## src/rtl/lsu_align_unit.sv

```systemverilog
`default_nettype none
// +----------------------------------------------------------------------------+
// | Module   : lsu_align_unit                                                  |
// | Purpose  : Load/store alignment unit between the core memory stage and a   |
// |            word-wide data memory port. Builds byte enables and lane-placed |
// |            store data, extracts and extends load data, and sequences one   |
// |            or two bus beats through a req/ack handshake.                   |
// | Options  : define LSU_MISALIGN_SPLIT_EN to execute misaligned accesses     |
// |            (two beats when the access crosses a word boundary); without it |
// |            every misaligned access completes with rsp_fault and no beat.   |
// | Revision : 1.0 - initial release                                           |
// +----------------------------------------------------------------------------+
module lsu_align_unit #(
    parameter int XLEN = 32,
    parameter int NB   = XLEN / 8
) (
    input  logic            clk,
    input  logic            reset,
    input  logic            req_valid,
    output logic            req_ready,
    input  logic            req_store,
    input  logic [2:0]      req_funct3,
    input  logic [XLEN-1:0] req_addr,
    input  logic [XLEN-1:0] req_wdata,
    output logic            rsp_valid,
    output logic [XLEN-1:0] rsp_rdata,
    output logic            rsp_fault,
    output logic            mem_req,
    output logic            mem_we,
    output logic [XLEN-1:0] mem_addr,
    output logic [NB-1:0]   mem_be,
    output logic [XLEN-1:0] mem_wdata,
    input  logic [XLEN-1:0] mem_rdata,
    input  logic            mem_ack
);

    // Byte-offset width and a width wide enough to hold offset + size.
    localparam int c_OFFW   = $clog2(NB);
    localparam int c_SUMW   = c_OFFW + 2;
    localparam bit c_XLEN64 = (XLEN == 64);

    localparam logic [1:0] c_ST_IDLE  = 2'd0;
    localparam logic [1:0] c_ST_BEAT0 = 2'd1;
`ifdef LSU_MISALIGN_SPLIT_EN
    localparam logic [1:0] c_ST_BEAT1 = 2'd2;
`endif
    localparam logic [1:0] c_ST_RESP  = 2'd3;

    // Mask the assembled bytes to the access size, then sign- or zero-extend.
    function automatic logic [XLEN-1:0] f_extend(input logic [XLEN-1:0] a,
                                                 input logic [2:0]      f3);
        logic [XLEN-1:0] mask;
        logic            sign;
        int              nbits;
        nbits = 8 << f3[1:0];
        mask  = (f3[1:0] == 2'b11) ? '1 : ((XLEN'(1) << nbits) - XLEN'(1));
        sign  = (|(a & (XLEN'(1) << (nbits - 1)))) & ~f3[2];
        return (a & mask) | (sign ? ~mask : '0);
    endfunction

    logic [1:0]        r_state;
    logic              r_store;
    logic [2:0]        r_f3;
    logic [c_OFFW-1:0] r_off;
    logic              r_req_ready;
    logic              r_rsp_valid;
    logic [XLEN-1:0]   r_rsp_rdata;
    logic              r_rsp_fault;
    logic              r_mem_req;
    logic              r_mem_we;
    logic [XLEN-1:0]   r_mem_addr;
    logic [NB-1:0]     r_mem_be;
    logic [XLEN-1:0]   r_mem_wdata;

    logic [1:0]        w_szl;
    logic [c_OFFW-1:0] w_off;
    logic [c_SUMW-1:0] w_size;
    logic              w_legal;
    logic              w_fault;
    logic [NB-1:0]     w_be0;
    logic [XLEN-1:0]   w_rd0;
    logic [XLEN-1:0]   w_final;
    logic [XLEN-1:0]   w_ext;

    assign w_szl  = req_funct3[1:0];
    assign w_off  = req_addr[c_OFFW-1:0];
    assign w_size = c_SUMW'(1) << w_szl;

    // funct3 legality; doubleword forms exist only on a 64-bit datapath.
    always_comb begin
        w_legal = 1'b0;
        if (req_store) begin
            case (req_funct3)
                3'b000, 3'b001, 3'b010: w_legal = 1'b1;
                3'b011:                 w_legal = c_XLEN64;
                default:                w_legal = 1'b0;
            endcase
        end else begin
            case (req_funct3)
                3'b000, 3'b001, 3'b010, 3'b100, 3'b101: w_legal = 1'b1;
                3'b011, 3'b110:                         w_legal = c_XLEN64;
                default:                                w_legal = 1'b0;
            endcase
        end
    end

    // First-beat byte enables: size lanes starting at the byte offset, clipped to the word.
    always_comb begin
        w_be0 = '0;
        for (int i = 0; i < NB; i++) begin
            w_be0[i] = (i >= int'(w_off)) && (i < int'({2'b00, w_off} + w_size));
        end
    end

    // Beat-0 read bytes moved down to lane 0.
    assign w_rd0 = mem_rdata >> {r_off, 3'b000};

`ifdef LSU_MISALIGN_SPLIT_EN
    logic              r_cross;
    logic [XLEN-1:0]   r_wdata;
    logic [XLEN-1:0]   r_asm;
    logic              w_cross;
    logic [c_SUMW-1:0] w_rsize;
    logic [c_SUMW-1:0] w_rsh;
    logic [NB-1:0]     w_be1;
    logic [XLEN-1:0]   w_wd1;
    logic [XLEN-1:0]   w_asm1;

    // Misaligned accesses are executed; only the word crossing matters.
    assign w_cross = ({2'b00, w_off} + w_size) > c_SUMW'(NB);
    assign w_fault = ~w_legal;

    // Second beat: remaining lanes from lane 0, store data continues where beat 0 stopped.
    assign w_rsize = c_SUMW'(1) << r_f3[1:0];
    assign w_rsh   = c_SUMW'(NB) - {2'b00, r_off};
    assign w_wd1   = r_wdata >> {w_rsh, 3'b000};
    assign w_asm1  = r_asm | (mem_rdata << {w_rsh, 3'b000});

    // Second-beat byte enables: the (off + size - NB) low lanes.
    always_comb begin
        w_be1 = '0;
        for (int i = 0; i < NB; i++) begin
            w_be1[i] = (i + NB) < int'({2'b00, r_off} + w_rsize);
        end
    end

    assign w_final = (r_state == c_ST_BEAT1) ? w_asm1 : w_rd0;
`else
    logic [c_OFFW-1:0] w_amask;
    logic              w_misal;

    // Without splitting, any address not a multiple of the size is rejected.
    assign w_amask = c_OFFW'(w_size - c_SUMW'(1));
    assign w_misal = |(w_off & w_amask);
    assign w_fault = ~w_legal | w_misal;
    assign w_final = w_rd0;
`endif

    assign w_ext = f_extend(w_final, r_f3);

    // Access sequencer: accept, run the bus beat(s), pulse the response.
    always_ff @(posedge clk) begin
        if (reset) begin
            r_state     <= c_ST_IDLE;
            r_store     <= 1'b0;
            r_f3        <= 3'b000;
            r_off       <= '0;
            r_req_ready <= 1'b1;
            r_rsp_valid <= 1'b0;
            r_rsp_rdata <= '0;
            r_rsp_fault <= 1'b0;
            r_mem_req   <= 1'b0;
            r_mem_we    <= 1'b0;
            r_mem_addr  <= '0;
            r_mem_be    <= '0;
            r_mem_wdata <= '0;
`ifdef LSU_MISALIGN_SPLIT_EN
            r_cross     <= 1'b0;
            r_wdata     <= '0;
            r_asm       <= '0;
`endif
        end else begin
            r_rsp_valid <= 1'b0;
            r_rsp_fault <= 1'b0;
            r_rsp_rdata <= '0;
            case (r_state)
                c_ST_IDLE: begin
                    if (req_valid) begin
                        r_store     <= req_store;
                        r_f3        <= req_funct3;
                        r_off       <= w_off;
                        r_req_ready <= 1'b0;
`ifdef LSU_MISALIGN_SPLIT_EN
                        r_cross     <= w_cross;
                        r_wdata     <= req_wdata;
`endif
                        if (w_fault) begin
                            r_state     <= c_ST_RESP;
                            r_rsp_valid <= 1'b1;
                            r_rsp_fault <= 1'b1;
                        end else begin
                            r_state     <= c_ST_BEAT0;
                            r_mem_req   <= 1'b1;
                            r_mem_we    <= req_store;
                            r_mem_addr  <= {req_addr[XLEN-1:c_OFFW], {c_OFFW{1'b0}}};
                            r_mem_be    <= w_be0;
                            r_mem_wdata <= req_wdata << {w_off, 3'b000};
                        end
                    end
                end
                c_ST_BEAT0: begin
                    if (mem_ack) begin
`ifdef LSU_MISALIGN_SPLIT_EN
                        if (r_cross) begin
                            r_asm       <= w_rd0;
                            r_state     <= c_ST_BEAT1;
                            r_mem_addr  <= r_mem_addr + XLEN'(NB);
                            r_mem_be    <= w_be1;
                            r_mem_wdata <= w_wd1;
                        end else begin
                            r_state     <= c_ST_RESP;
                            r_mem_req   <= 1'b0;
                            r_mem_we    <= 1'b0;
                            r_mem_be    <= '0;
                            r_rsp_valid <= 1'b1;
                            r_rsp_rdata <= r_store ? '0 : w_ext;
                        end
`else
                        r_state     <= c_ST_RESP;
                        r_mem_req   <= 1'b0;
                        r_mem_we    <= 1'b0;
                        r_mem_be    <= '0;
                        r_rsp_valid <= 1'b1;
                        r_rsp_rdata <= r_store ? '0 : w_ext;
`endif
                    end
                end
`ifdef LSU_MISALIGN_SPLIT_EN
                c_ST_BEAT1: begin
                    if (mem_ack) begin
                        r_state     <= c_ST_RESP;
                        r_mem_req   <= 1'b0;
                        r_mem_we    <= 1'b0;
                        r_mem_be    <= '0;
                        r_rsp_valid <= 1'b1;
                        r_rsp_rdata <= r_store ? '0 : w_ext;
                    end
                end
`endif
                c_ST_RESP: begin
                    r_state     <= c_ST_IDLE;
                    r_req_ready <= 1'b1;
                end
                default: begin
                    r_state     <= c_ST_IDLE;
                    r_req_ready <= 1'b1;
                end
            endcase
        end
    end

    assign req_ready = r_req_ready;
    assign rsp_valid = r_rsp_valid;
    assign rsp_rdata = r_rsp_rdata;
    assign rsp_fault = r_rsp_fault;
    assign mem_req   = r_mem_req;
    assign mem_we    = r_mem_we;
    assign mem_addr  = r_mem_addr;
    assign mem_be    = r_mem_be;
    assign mem_wdata = r_mem_wdata;

endmodule
`default_nettype wire

```

## config.mk

```make
export PLATFORM = asap7
export DESIGN_NAME = lsu_align_unit
export DESIGN_NICKNAME = d
export VERILOG_FILES = /design/src/rtl/lsu_align_unit.sv
export SDC_FILE = /design/constraint.sdc
export NUM_CORES = 1
export LEC_CHECK = 0
export BUFFER_PORTS_ARGS = -buffer_cell BUFx4_ASAP7_75t_R
export CORE_UTILIZATION = 54
export CORNER = WC
export CTS_BUF_LIST = BUFx2_ASAP7_75t_R BUFx4_ASAP7_75t_R BUFx8_ASAP7_75t_R
export DETAILED_ROUTE_END_ITERATION = 6
export GPL_TIMING_DRIVEN = 0
export PLACE_DENSITY = 0.88
export SKIP_LAST_GASP = 1
export SLEW_MARGIN = 10
export SYNTH_ARGS = -nofsm -noshare
export SYNTH_HDL_FRONTEND = slang
export SYNTH_SLANG_ARGS = --single-unit
```

## constraint.sdc

```tcl
# times in ps, capacitances in fF
create_clock -name clk -period 513 [get_ports clk]
set_input_delay 102.6 -clock clk [delete_from_list [all_inputs] [get_ports clk]]
set_output_delay 102.6 -clock clk [all_outputs]
set_load 2 [all_outputs]
```

## asap7_excerpts/config.mk

```make
# From asap7/config.mk (excerpt)
# The design's config.mk overrides what is set with ?=.
export DONT_USE_CELLS          = *x1p*_ASAP7* *xp*_ASAP7*
export DONT_USE_CELLS          += SDF* ICG*
export MIN_ROUTING_LAYER       ?= M2
export MIN_CLK_ROUTING_LAYER   ?= M4
export MAX_ROUTING_LAYER       ?= M7
```

## asap7_excerpts/tech.lef

```lef
# From asap7/lef/asap7_tech_1x_201209.lef (excerpt)
LAYER M1
  TYPE ROUTING ;
  DIRECTION VERTICAL ;
  PITCH 0.036 ;
  WIDTH 0.018 ;
END M1
LAYER M2
  TYPE ROUTING ;
  DIRECTION HORIZONTAL ;
  WIDTH 0.018 ;
  PITCH 0.045 0.036 ;
END M2
LAYER M3
  TYPE ROUTING ;
  DIRECTION VERTICAL ;
  PITCH 0.036 ;
  WIDTH 0.018 ;
END M3
LAYER M4
  TYPE ROUTING ;
  DIRECTION HORIZONTAL ;
  PITCH 0.048 ;
  WIDTH 0.024 ;
END M4
LAYER M5
  TYPE ROUTING ;
  DIRECTION VERTICAL ;
  PITCH 0.048 ;
  WIDTH 0.024 ;
END M5
LAYER M6
  TYPE ROUTING ;
  DIRECTION HORIZONTAL ;
  PITCH 0.064 ;
  WIDTH 0.032 ;
END M6
LAYER M7
  TYPE ROUTING ;
  DIRECTION VERTICAL ;
  PITCH 0.064 ;
  WIDTH 0.032 ;
  TYPE ROUTING ;
  DIRECTION VERTICAL ;
END M7
# From asap7/lef/asap7sc7p5t_28_R_1x_220121a.lef (excerpt)
SITE asap7sc7p5t
  CLASS CORE ;
  SIZE 0.054 BY 0.270 ;
END asap7sc7p5t
```

## asap7_excerpts/setRC.tcl

```tcl
# From asap7/setRC.tcl (excerpt)
# Resistance in kohm and capacitance in fF, per um of wire. Final timing uses extracted values instead.
set_layer_rc -layer M2 -resistance 4.62311E-02 -capacitance 1.84542E-01
set_layer_rc -layer M3 -resistance 3.63251E-02 -capacitance 1.53955E-01
set_layer_rc -layer M4 -resistance 2.03083E-02 -capacitance 1.89434E-01
set_layer_rc -layer M5 -resistance 1.93005E-02 -capacitance 1.71593E-01
set_layer_rc -layer M6 -resistance 1.18619E-02 -capacitance 1.76146E-01
set_layer_rc -layer M7 -resistance 1.25311E-02 -capacitance 1.47030E-01
set_wire_rc -signal -resistance 3.23151E-02 -capacitance 1.73323E-01
set_wire_rc -clock -resistance 5.13971E-02 -capacitance 1.44549E-01
```

## asap7_excerpts/cells.lib

```liberty
/* Excerpt of the cell library that the flow read, with its values unchanged. Cells: for some kinds
   of gate, the type with the most total area after synthesis. Some cells of the worst setup path
   after layout are included. Some of that path's arcs have their delay table, with only the index
   points near the path's slews and loads. Where several tables fit an arc's edges, the slowest sets
   its delay; tables that set no delay on this path are left out. All files have the units and
   conditions of the first. Everything else is left out. */
/* asap7/lib/NLDM/asap7sc7p5t_AO_RVT_SS_nldm_211120.lib.gz */
library (asap7sc7p5t_AO_RVT_SS_nldm_211120) {
  delay_model : table_lookup;
  capacitive_load_unit (1,ff);
  leakage_power_unit : "1pW";
  time_unit : "1ps";
  voltage_unit : "1V";
  nom_temperature : 100;
  nom_voltage : 0.63;
  operating_conditions (PVT_0P63V_100C) {
    process : 1;
    temperature : 100;
    voltage : 0.63;
  }
  lu_table_template (delay_template_7x7_x1) {
    variable_1 : input_net_transition;
    variable_2 : total_output_net_capacitance;
  }
  cell (AO21x1_ASAP7_75t_R) {
    area : 0.08748;
    leakage_power () {
      value : 1595.57;
    }
    pin (Y) {
      direction : output;
      function : "(A1 * A2) + (B)";
      timing () {
        related_pin : "B";
        timing_sense : positive_unate;
        timing_type : combinational;
        when : "(!A1 * A2)";
        cell_rise (delay_template_7x7_x1) {
          index_1 ("40, 80");
          index_2 ("0.72, 1.44");
          values ( \
            "30.6768, 35.6699", \
            "38.6171, 43.681" \
          );
        }
      }
    }
    pin (A1) {
      direction : input;
      capacitance : 0.514506;
    }
    pin (A2) {
      direction : input;
      capacitance : 0.528252;
    }
    pin (B) {
      direction : input;
      capacitance : 0.529141;
    }
  }
}
/* asap7/lib/NLDM/asap7sc7p5t_INVBUF_RVT_SS_nldm_220122.lib.gz */
library (asap7sc7p5t_INVBUF_RVT_SS_nldm_211120) {
  lu_table_template (delay_template_7x7_x1) {
    variable_1 : input_net_transition;
    variable_2 : total_output_net_capacitance;
  }
  cell (BUFx2_ASAP7_75t_R) {
    area : 0.0729;
    pin (Y) {
      direction : output;
      function : "A";
      timing () {
        related_pin : "A";
        timing_sense : positive_unate;
        timing_type : combinational;
        cell_rise (delay_template_7x7_x1) {
          index_1 ("20, 40, 80");
          index_2 ("5.76, 11.52");
          values ( \
            "44.8399, 63.53", \
            "51.6744, 70.2806", \
            "62.1418, 80.8792" \
          );
        }
      }
    }
    pin (A) {
      direction : input;
      capacitance : 0.5065;
    }
  }
  cell (BUFx3_ASAP7_75t_R) {
    area : 0.08748;
    pin (Y) {
      direction : output;
      function : "A";
      timing () {
        related_pin : "A";
        timing_sense : positive_unate;
        timing_type : combinational;
        cell_rise (delay_template_7x7_x1) {
          index_1 ("10, 20");
          index_2 ("1.44, 2.88, 5.76");
          values ( \
            "23.3848, 27.1437, 33.8478", \
            "27.1431, 30.8771, 37.5719" \
          );
        }
      }
    }
    pin (A) {
      direction : input;
      capacitance : 0.587707;
    }
  }
  cell (INVx1_ASAP7_75t_R) {
    area : 0.04374;
    leakage_power () {
      value : 707.158;
    }
    pin (Y) {
      direction : output;
      function : "!A";
      timing () {
        related_pin : "A";
        timing_sense : negative_unate;
        timing_type : combinational;
        cell_rise (delay_template_7x7_x1) {
          index_1 ("40, 80");
          index_2 ("1.44, 2.88");
          values ( \
            "26.8262, 36.9058", \
            "36.0015, 49.924" \
          );
        }
      }
    }
    pin (A) {
      direction : input;
      capacitance : 0.578766;
    }
  }
}
/* asap7/lib/NLDM/asap7sc7p5t_OA_RVT_SS_nldm_211120.lib.gz */
library (asap7sc7p5t_OA_RVT_SS_nldm_211120) {
  lu_table_template (delay_template_7x7_x1) {
    variable_1 : input_net_transition;
    variable_2 : total_output_net_capacitance;
  }
  cell (OA211x2_ASAP7_75t_R) {
    area : 0.11664;
    leakage_power () {
      value : 2244.72;
    }
    pin (Y) {
      direction : output;
      function : "(A1 * B * C) + (A2 * B * C)";
      timing () {
        related_pin : "C";
        timing_sense : positive_unate;
        timing_type : combinational;
        when : "(A1 * !A2 * B)";
        cell_rise (delay_template_7x7_x1) {
          index_1 ("10, 20");
          index_2 ("1.44, 2.88, 5.76");
          values ( \
            "40.7108, 47.2193, 58.1539", \
            "42.9382, 49.4566, 60.3908" \
          );
        }
      }
    }
    pin (A1) {
      direction : input;
      capacitance : 0.452518;
    }
    pin (A2) {
      direction : input;
      capacitance : 0.481403;
    }
    pin (B) {
      direction : input;
      capacitance : 0.364942;
    }
    pin (C) {
      direction : input;
      capacitance : 0.375156;
    }
  }
}
/* asap7/lib/NLDM/asap7sc7p5t_SEQ_RVT_SS_nldm_220123.lib */
library (asap7sc7p5t_SEQ_RVT_SS_nldm_220123) {
  lu_table_template (delay_template_7x7) {
    variable_1 : input_net_transition;
    variable_2 : total_output_net_capacitance;
  }
  cell (DFFHQNx1_ASAP7_75t_R) {
    area : 0.2916;
    leakage_power () {
      value : 3148.24;
    }
    pin (QN) {
      direction : output;
      function : "IQN";
      timing () {
        related_pin : "CLK";
        timing_sense : non_unate;
        timing_type : rising_edge;
        cell_fall (delay_template_7x7) {
          index_1 ("40, 80");
          index_2 ("2.88, 5.76");
          values ( \
            "102.591, 121.647", \
            "113.216, 132.27" \
          );
        }
      }
    }
    pin (CLK) {
      direction : input;
      capacitance : 0.446638;
    }
    pin (D) {
      direction : input;
      capacitance : 0.524726;
    }
    ff (IQN,IQNN) {
      clocked_on : "CLK";
      next_state : "!D";
    }
  }
}
/* asap7/lib/NLDM/asap7sc7p5t_SIMPLE_RVT_SS_nldm_211120.lib.gz */
library (asap7sc7p5t_SIMPLE_RVT_SS_nldm_211120) {
  lu_table_template (delay_template_7x7_x1) {
    variable_1 : input_net_transition;
    variable_2 : total_output_net_capacitance;
  }
  cell (AND3x1_ASAP7_75t_R) {
    area : 0.08748;
    pin (Y) {
      direction : output;
      function : "(A * B * C)";
      timing () {
        related_pin : "C";
        timing_sense : positive_unate;
        timing_type : combinational;
        cell_rise (delay_template_7x7_x1) {
          index_1 ("80, 160");
          index_2 ("0.72, 1.44");
          values ( \
            "47.3412, 53.3992", \
            "56.6691, 63.0106" \
          );
        }
      }
    }
    pin (A) {
      direction : input;
      capacitance : 0.548668;
    }
    pin (B) {
      direction : input;
      capacitance : 0.511133;
    }
    pin (C) {
      direction : input;
      capacitance : 0.510343;
    }
  }
}
```

# Cells and area after synthesis, for the excerpt's cell types
# synth_cells_by_type
cell_type	count	area_um2
DFFHQNx1	111	32.368
OA211x2	74	8.631
AO21x1	75	6.561
INVx1	127	5.555
BUFx2	65	4.738
BUFx3	33	2.887
AND3x1	4	0.350
other types (22)	214	21.666
all cells	703	82.756

# Worst setup path after layout, arc by arc
# With extracted wires. A load is pins plus wire; the timer also models wire resistance, so a delay can differ from the table's value at that load.
# layout_path_start
path_type	reg-to-reg
launch_clk_at_ps	100.9
# layout_arcs
cell_type	arc	edge_in_out	wire_delay_in_ps	input_slew_ps	output_load_fF	arc_delay_ps
DFFHQNx1	CLK->QN	rise->fall	0.0	51.7	3.48	109.5
INVx1	A->Y	fall->rise	0.2	61.7	1.57	32.9
AND5x1	C->Y	rise->rise	0.1	39.3	5.79	96.4
AND3x1	C->Y	rise->rise	0.7	98.1	0.49	47.5
OA211x2	C->Y	rise->rise	0.1	18.3	0.73	39.3
BUFx3	A->Y	rise->rise	0.1	19.0	5.08	35.2
BUFx2	A->Y	rise->rise	0.9	31.5	6.53	50.6
AO21x1	B->Y	rise->rise	1.0	53.9	0.83	34.1
# layout_path_end
arrival_ps	549.7
required_time_ps	592.9
slack_ps	43.3

==> results by group <==
Worst setup path
  • Crit-path slowest cell: DFFHQNx1
  • Reg2Reg Launch Point: r_state[0]$_SDFFE_PP0P_
  • CP Class: reg2reg
  • Critical Path Stages: 7
  • Crit path to: rsp_rdata[18]$_SDFF_PP0_
  • Worst-case reg-to-reg path depth: 7
  • Worst Setup End Kind: flop
  • WP data required: 593 ps
  • Top delay family on crit path: simple AND/OR/NAND/NOR gates
  • CP cell instances: INVx1, AND5x1, AND3x1, OA211x2, BUFx3, BUFx2, AO21x1
  • WP data arrival: 550 ps
  • R2R Setup Slk: 43 ps
  • Crit path from: r_state[0]$_SDFFE_PP0P_
  • Crit-path max FO: 10
  • Bufs and invs on worst path: 3
  • Slowest Stage Delay on Critical Path: 110 ps
  • Kind of start point of the critical path: flop
  • Worst r2r dst: rsp_rdata[18]$_SDFF_PP0_

Timing
  • Tightest Pin Transition: 142 ps
  • Max-Slew Margin vs Limit: 55.7%
  • Slew Limit Fails: 0
  • WHS: 41.7 ps
  • RSZ-0062 raised after global routing: no
  • Minimum clock period: 470 ps
  • Worst Skew: 8.34 ps
  • Fmax: 2130 MHz
  • Final Hold Fails: 0
  • Fin crit share: 91.6%
  • Setup TNS Final: 0 ps
  • # setup viols final: 0

Synthesis
  • Avg Inst Size Synth: 0.118 um2
  • Area share of the largest cell type after synthesis: 39.1%
  • #FFs+latches synth: 111
  • Syn Inst Count: 703
  • Sequential area share after synthesis: 39.1%
  • Synth area leader: DFFHQNx1
  • Yosys Warn Count: 1
  • Mapped cell area: 82.8 um2
  • Area contributors post-synth: DFFHQNx1 (39%), OA211x2 (10%), AO21x1 (7.9%), INVx1 (6.7%), BUFx2 (5.7%)
  • Yosys cell types: 29

Place
  • DP Cell Count: 1000
  • Area of placed instances: 106 um2
  • Post-DP HPWL: 1600 um
  • Placer congestion estimate: 0.573
  • Port Buffers: 206

Clock network
  • CTS tree: built
  • CTS Buf Count: 9
  • Post-CTS resize count: 0
  • Post-CTS setup buffer count: 0
  • Worst-path clk slew: 52 ps
  • CTS H-Tree Depth: 3
  • Post-CTS Hold Fix Bufs: 0
  • CTS Buffer Depth: 2
  • Clock sinks: 111
  • Root Driver: BUFx4
  • Clock latency on the worst-skew pair: 101 ps

GRT
  • Largest net degree at the start of global routing: 21
  • Remaining global-route overflow: 0
  • GR Util All Layers: 11.4%
  • First-pass GRT wire length: 3020 um
  • Vias in the first global route: 6237

Finish
  • Fin area: 108 um2
  • Share of layout cells above drive strength 1: 56.9%
  • Antenna Cells: 0
  • Nets: 1025
  • Util after Layout: 72.5%
  • Non-filler cells, final: 1016
  • Synth-to-layout area growth: 31.1%

Pwr
  • Leakage: 1720 nW
  • PD cells: 4090 mW/mm2
  • Peak supply drop: 0.00149 V

Hold path
  • Hold Path Class: in2reg

Route
  • DRC errors left: 0
  • Drt wl/cell: 1.91 um
  • Wire length on M4: 215 um
  • WL final: 1940 um
  • M2 WL: 718 um
  • Top Metal Used: M5
  • Antenna-violating nets left: 0
  • Iteration-0 DRC count of the detailed router: 161
  • M3 wire length: 901 um
  • Via density: 6.50
  • TritonRoute pass-1 iters: 4
  • Vias: 6601

Die
  • Starting Density: 55.3%
  • I/O pin cnt: 209
  • Cell Rows: 45
  • Core ar.: 150 um2
  • Die extent in x: 14.4 um
  • Die area: 207 um2
  • Height of the die: 14.4 um

Outcome
  • Status: completed

Job
  • Maxcap violations: 0
==> synth_stat cells <==
cell type,instances
AOI21x1,10
OR2x2,37
INVx1,127
AO21x1,75
BUFx12f,2
BUFx2,65
AO21x2,1
AND3x1,4
AO32x1,11
BUFx6f,5
AND5x1,1
NAND2x1,27
OR3x1,10
DFFHQNx1,111
NAND3x1,2
AOI211x1,1
OR4x1,8
OA21x2,25
NOR2x2,15
OAI21x1,1
TIELOx1,1
BUFx3,33
NOR2x1,5
OR4x2,1
AND4x1,3
AND2x2,45
AO221x1,1
INVx2,2
OA211x2,74
==> logic make-up (layout without fill, tap and decap cells) <==
group           Yosys count  after routing  share of synthesized area [%]
other cells               1              2                         0.0529
compound gates          199            199                           25.1
flops                   111            111                           39.1
buf+inv                 234            456                           17.6
simple gates            158            158                           18.2
==> per-stage QoR <==
stage | setup WS, ps | total power [mW]
final | 43.3 | 0.444
after global placement | -1.16 | 0.345
after floorplan | 60.5 | 0.303
after global routing | 30.0 | 0.455
after CTS | 44.9 | 0.444
after detailed placement | -3.77 | 0.345
==> state kept, by name, indices dropped and copies added (netlist names), 2 cells and up <==
signal and count:
mem_addr 30, mem_be 4, mem_wdata 32, r_f3 3
r_off 2, r_state 2, rsp_rdata 32
==> worst min-delay path by stage <==
stage | from | to | slack [ps] | cells after the start
after floorplan | mem_wdata[8]$_SDFFE_PP0P_ | mem_wdata[8]$_SDFFE_PP0P_ | 99 | 2
after detailed placement | mem_wdata[20]$_SDFFE_PP0P_ | mem_wdata[20]$_SDFFE_PP0P_ | 98 | 2
after CTS | mem_rdata[28] | rsp_rdata[28]$_SDFF_PP0_ | 40 | 2
after global routing | mem_rdata[28] | rsp_rdata[28]$_SDFF_PP0_ | 34 | 2
after global placement | mem_wdata[18]$_SDFFE_PP0P_ | mem_wdata[18]$_SDFFE_PP0P_ | 97 | 2
final | mem_rdata[28] | rsp_rdata[28]$_SDFF_PP0_ | 42 | 2
==> cells in the final DEF (no fill, tap or decap), drive strengths merged <==
master / Yosys / routed
AND2: 45 / 45
AND3: 4 / 4
AND4: 3 / 3
AND5: 1 / 1
AO21: 76 / 76
AO221: 1 / 1
AO32: 11 / 11
AOI21: 10 / 10
AOI211: 1 / 1
BUF: 105 / 320
CKINVDC: 0 / 2
DFFHQN: 111 / 111
INV: 129 / 134
NAND2: 27 / 27
NAND3: 2 / 2
NOR2: 20 / 20
OA21: 25 / 25
OA211: 74 / 74
OAI21: 1 / 1
OR2: 37 / 37
OR3: 10 / 10
OR4: 9 / 9
TIELO: 1 / 2
==> metal layers <==
metal / track usage (%) / up-vias
M7: 0 / -
M4: 3.92 / 133
M5: 4.34 / 0
M2: 24.7 / 3329
M1: - / 2652
M6: 0 / 0
M3: 22.6 / 487
==> where the power goes <==
group          internal [mW]  leakage [nW]  switching, mW
sequential             0.214           289        0.00367
combinational         0.0670          1400         0.0500
clock                 0.0332          28.7         0.0734
total                  0.315          1720          0.127
==> area by class of cell <==
cell class              instances  area [um2]
flip-flops and latches        111        32.4
repair buffers                206        21.0
plain buffers                 105        8.88
multi-input cells             357        35.8
fillers                       758        41.1
well taps                      90        2.62
clock buffers                   9       0.919
inverters                     129        5.67
clock inverters                 7        1.12
tie cells                       2      0.0875
Power figures use the tool's default switching activity.
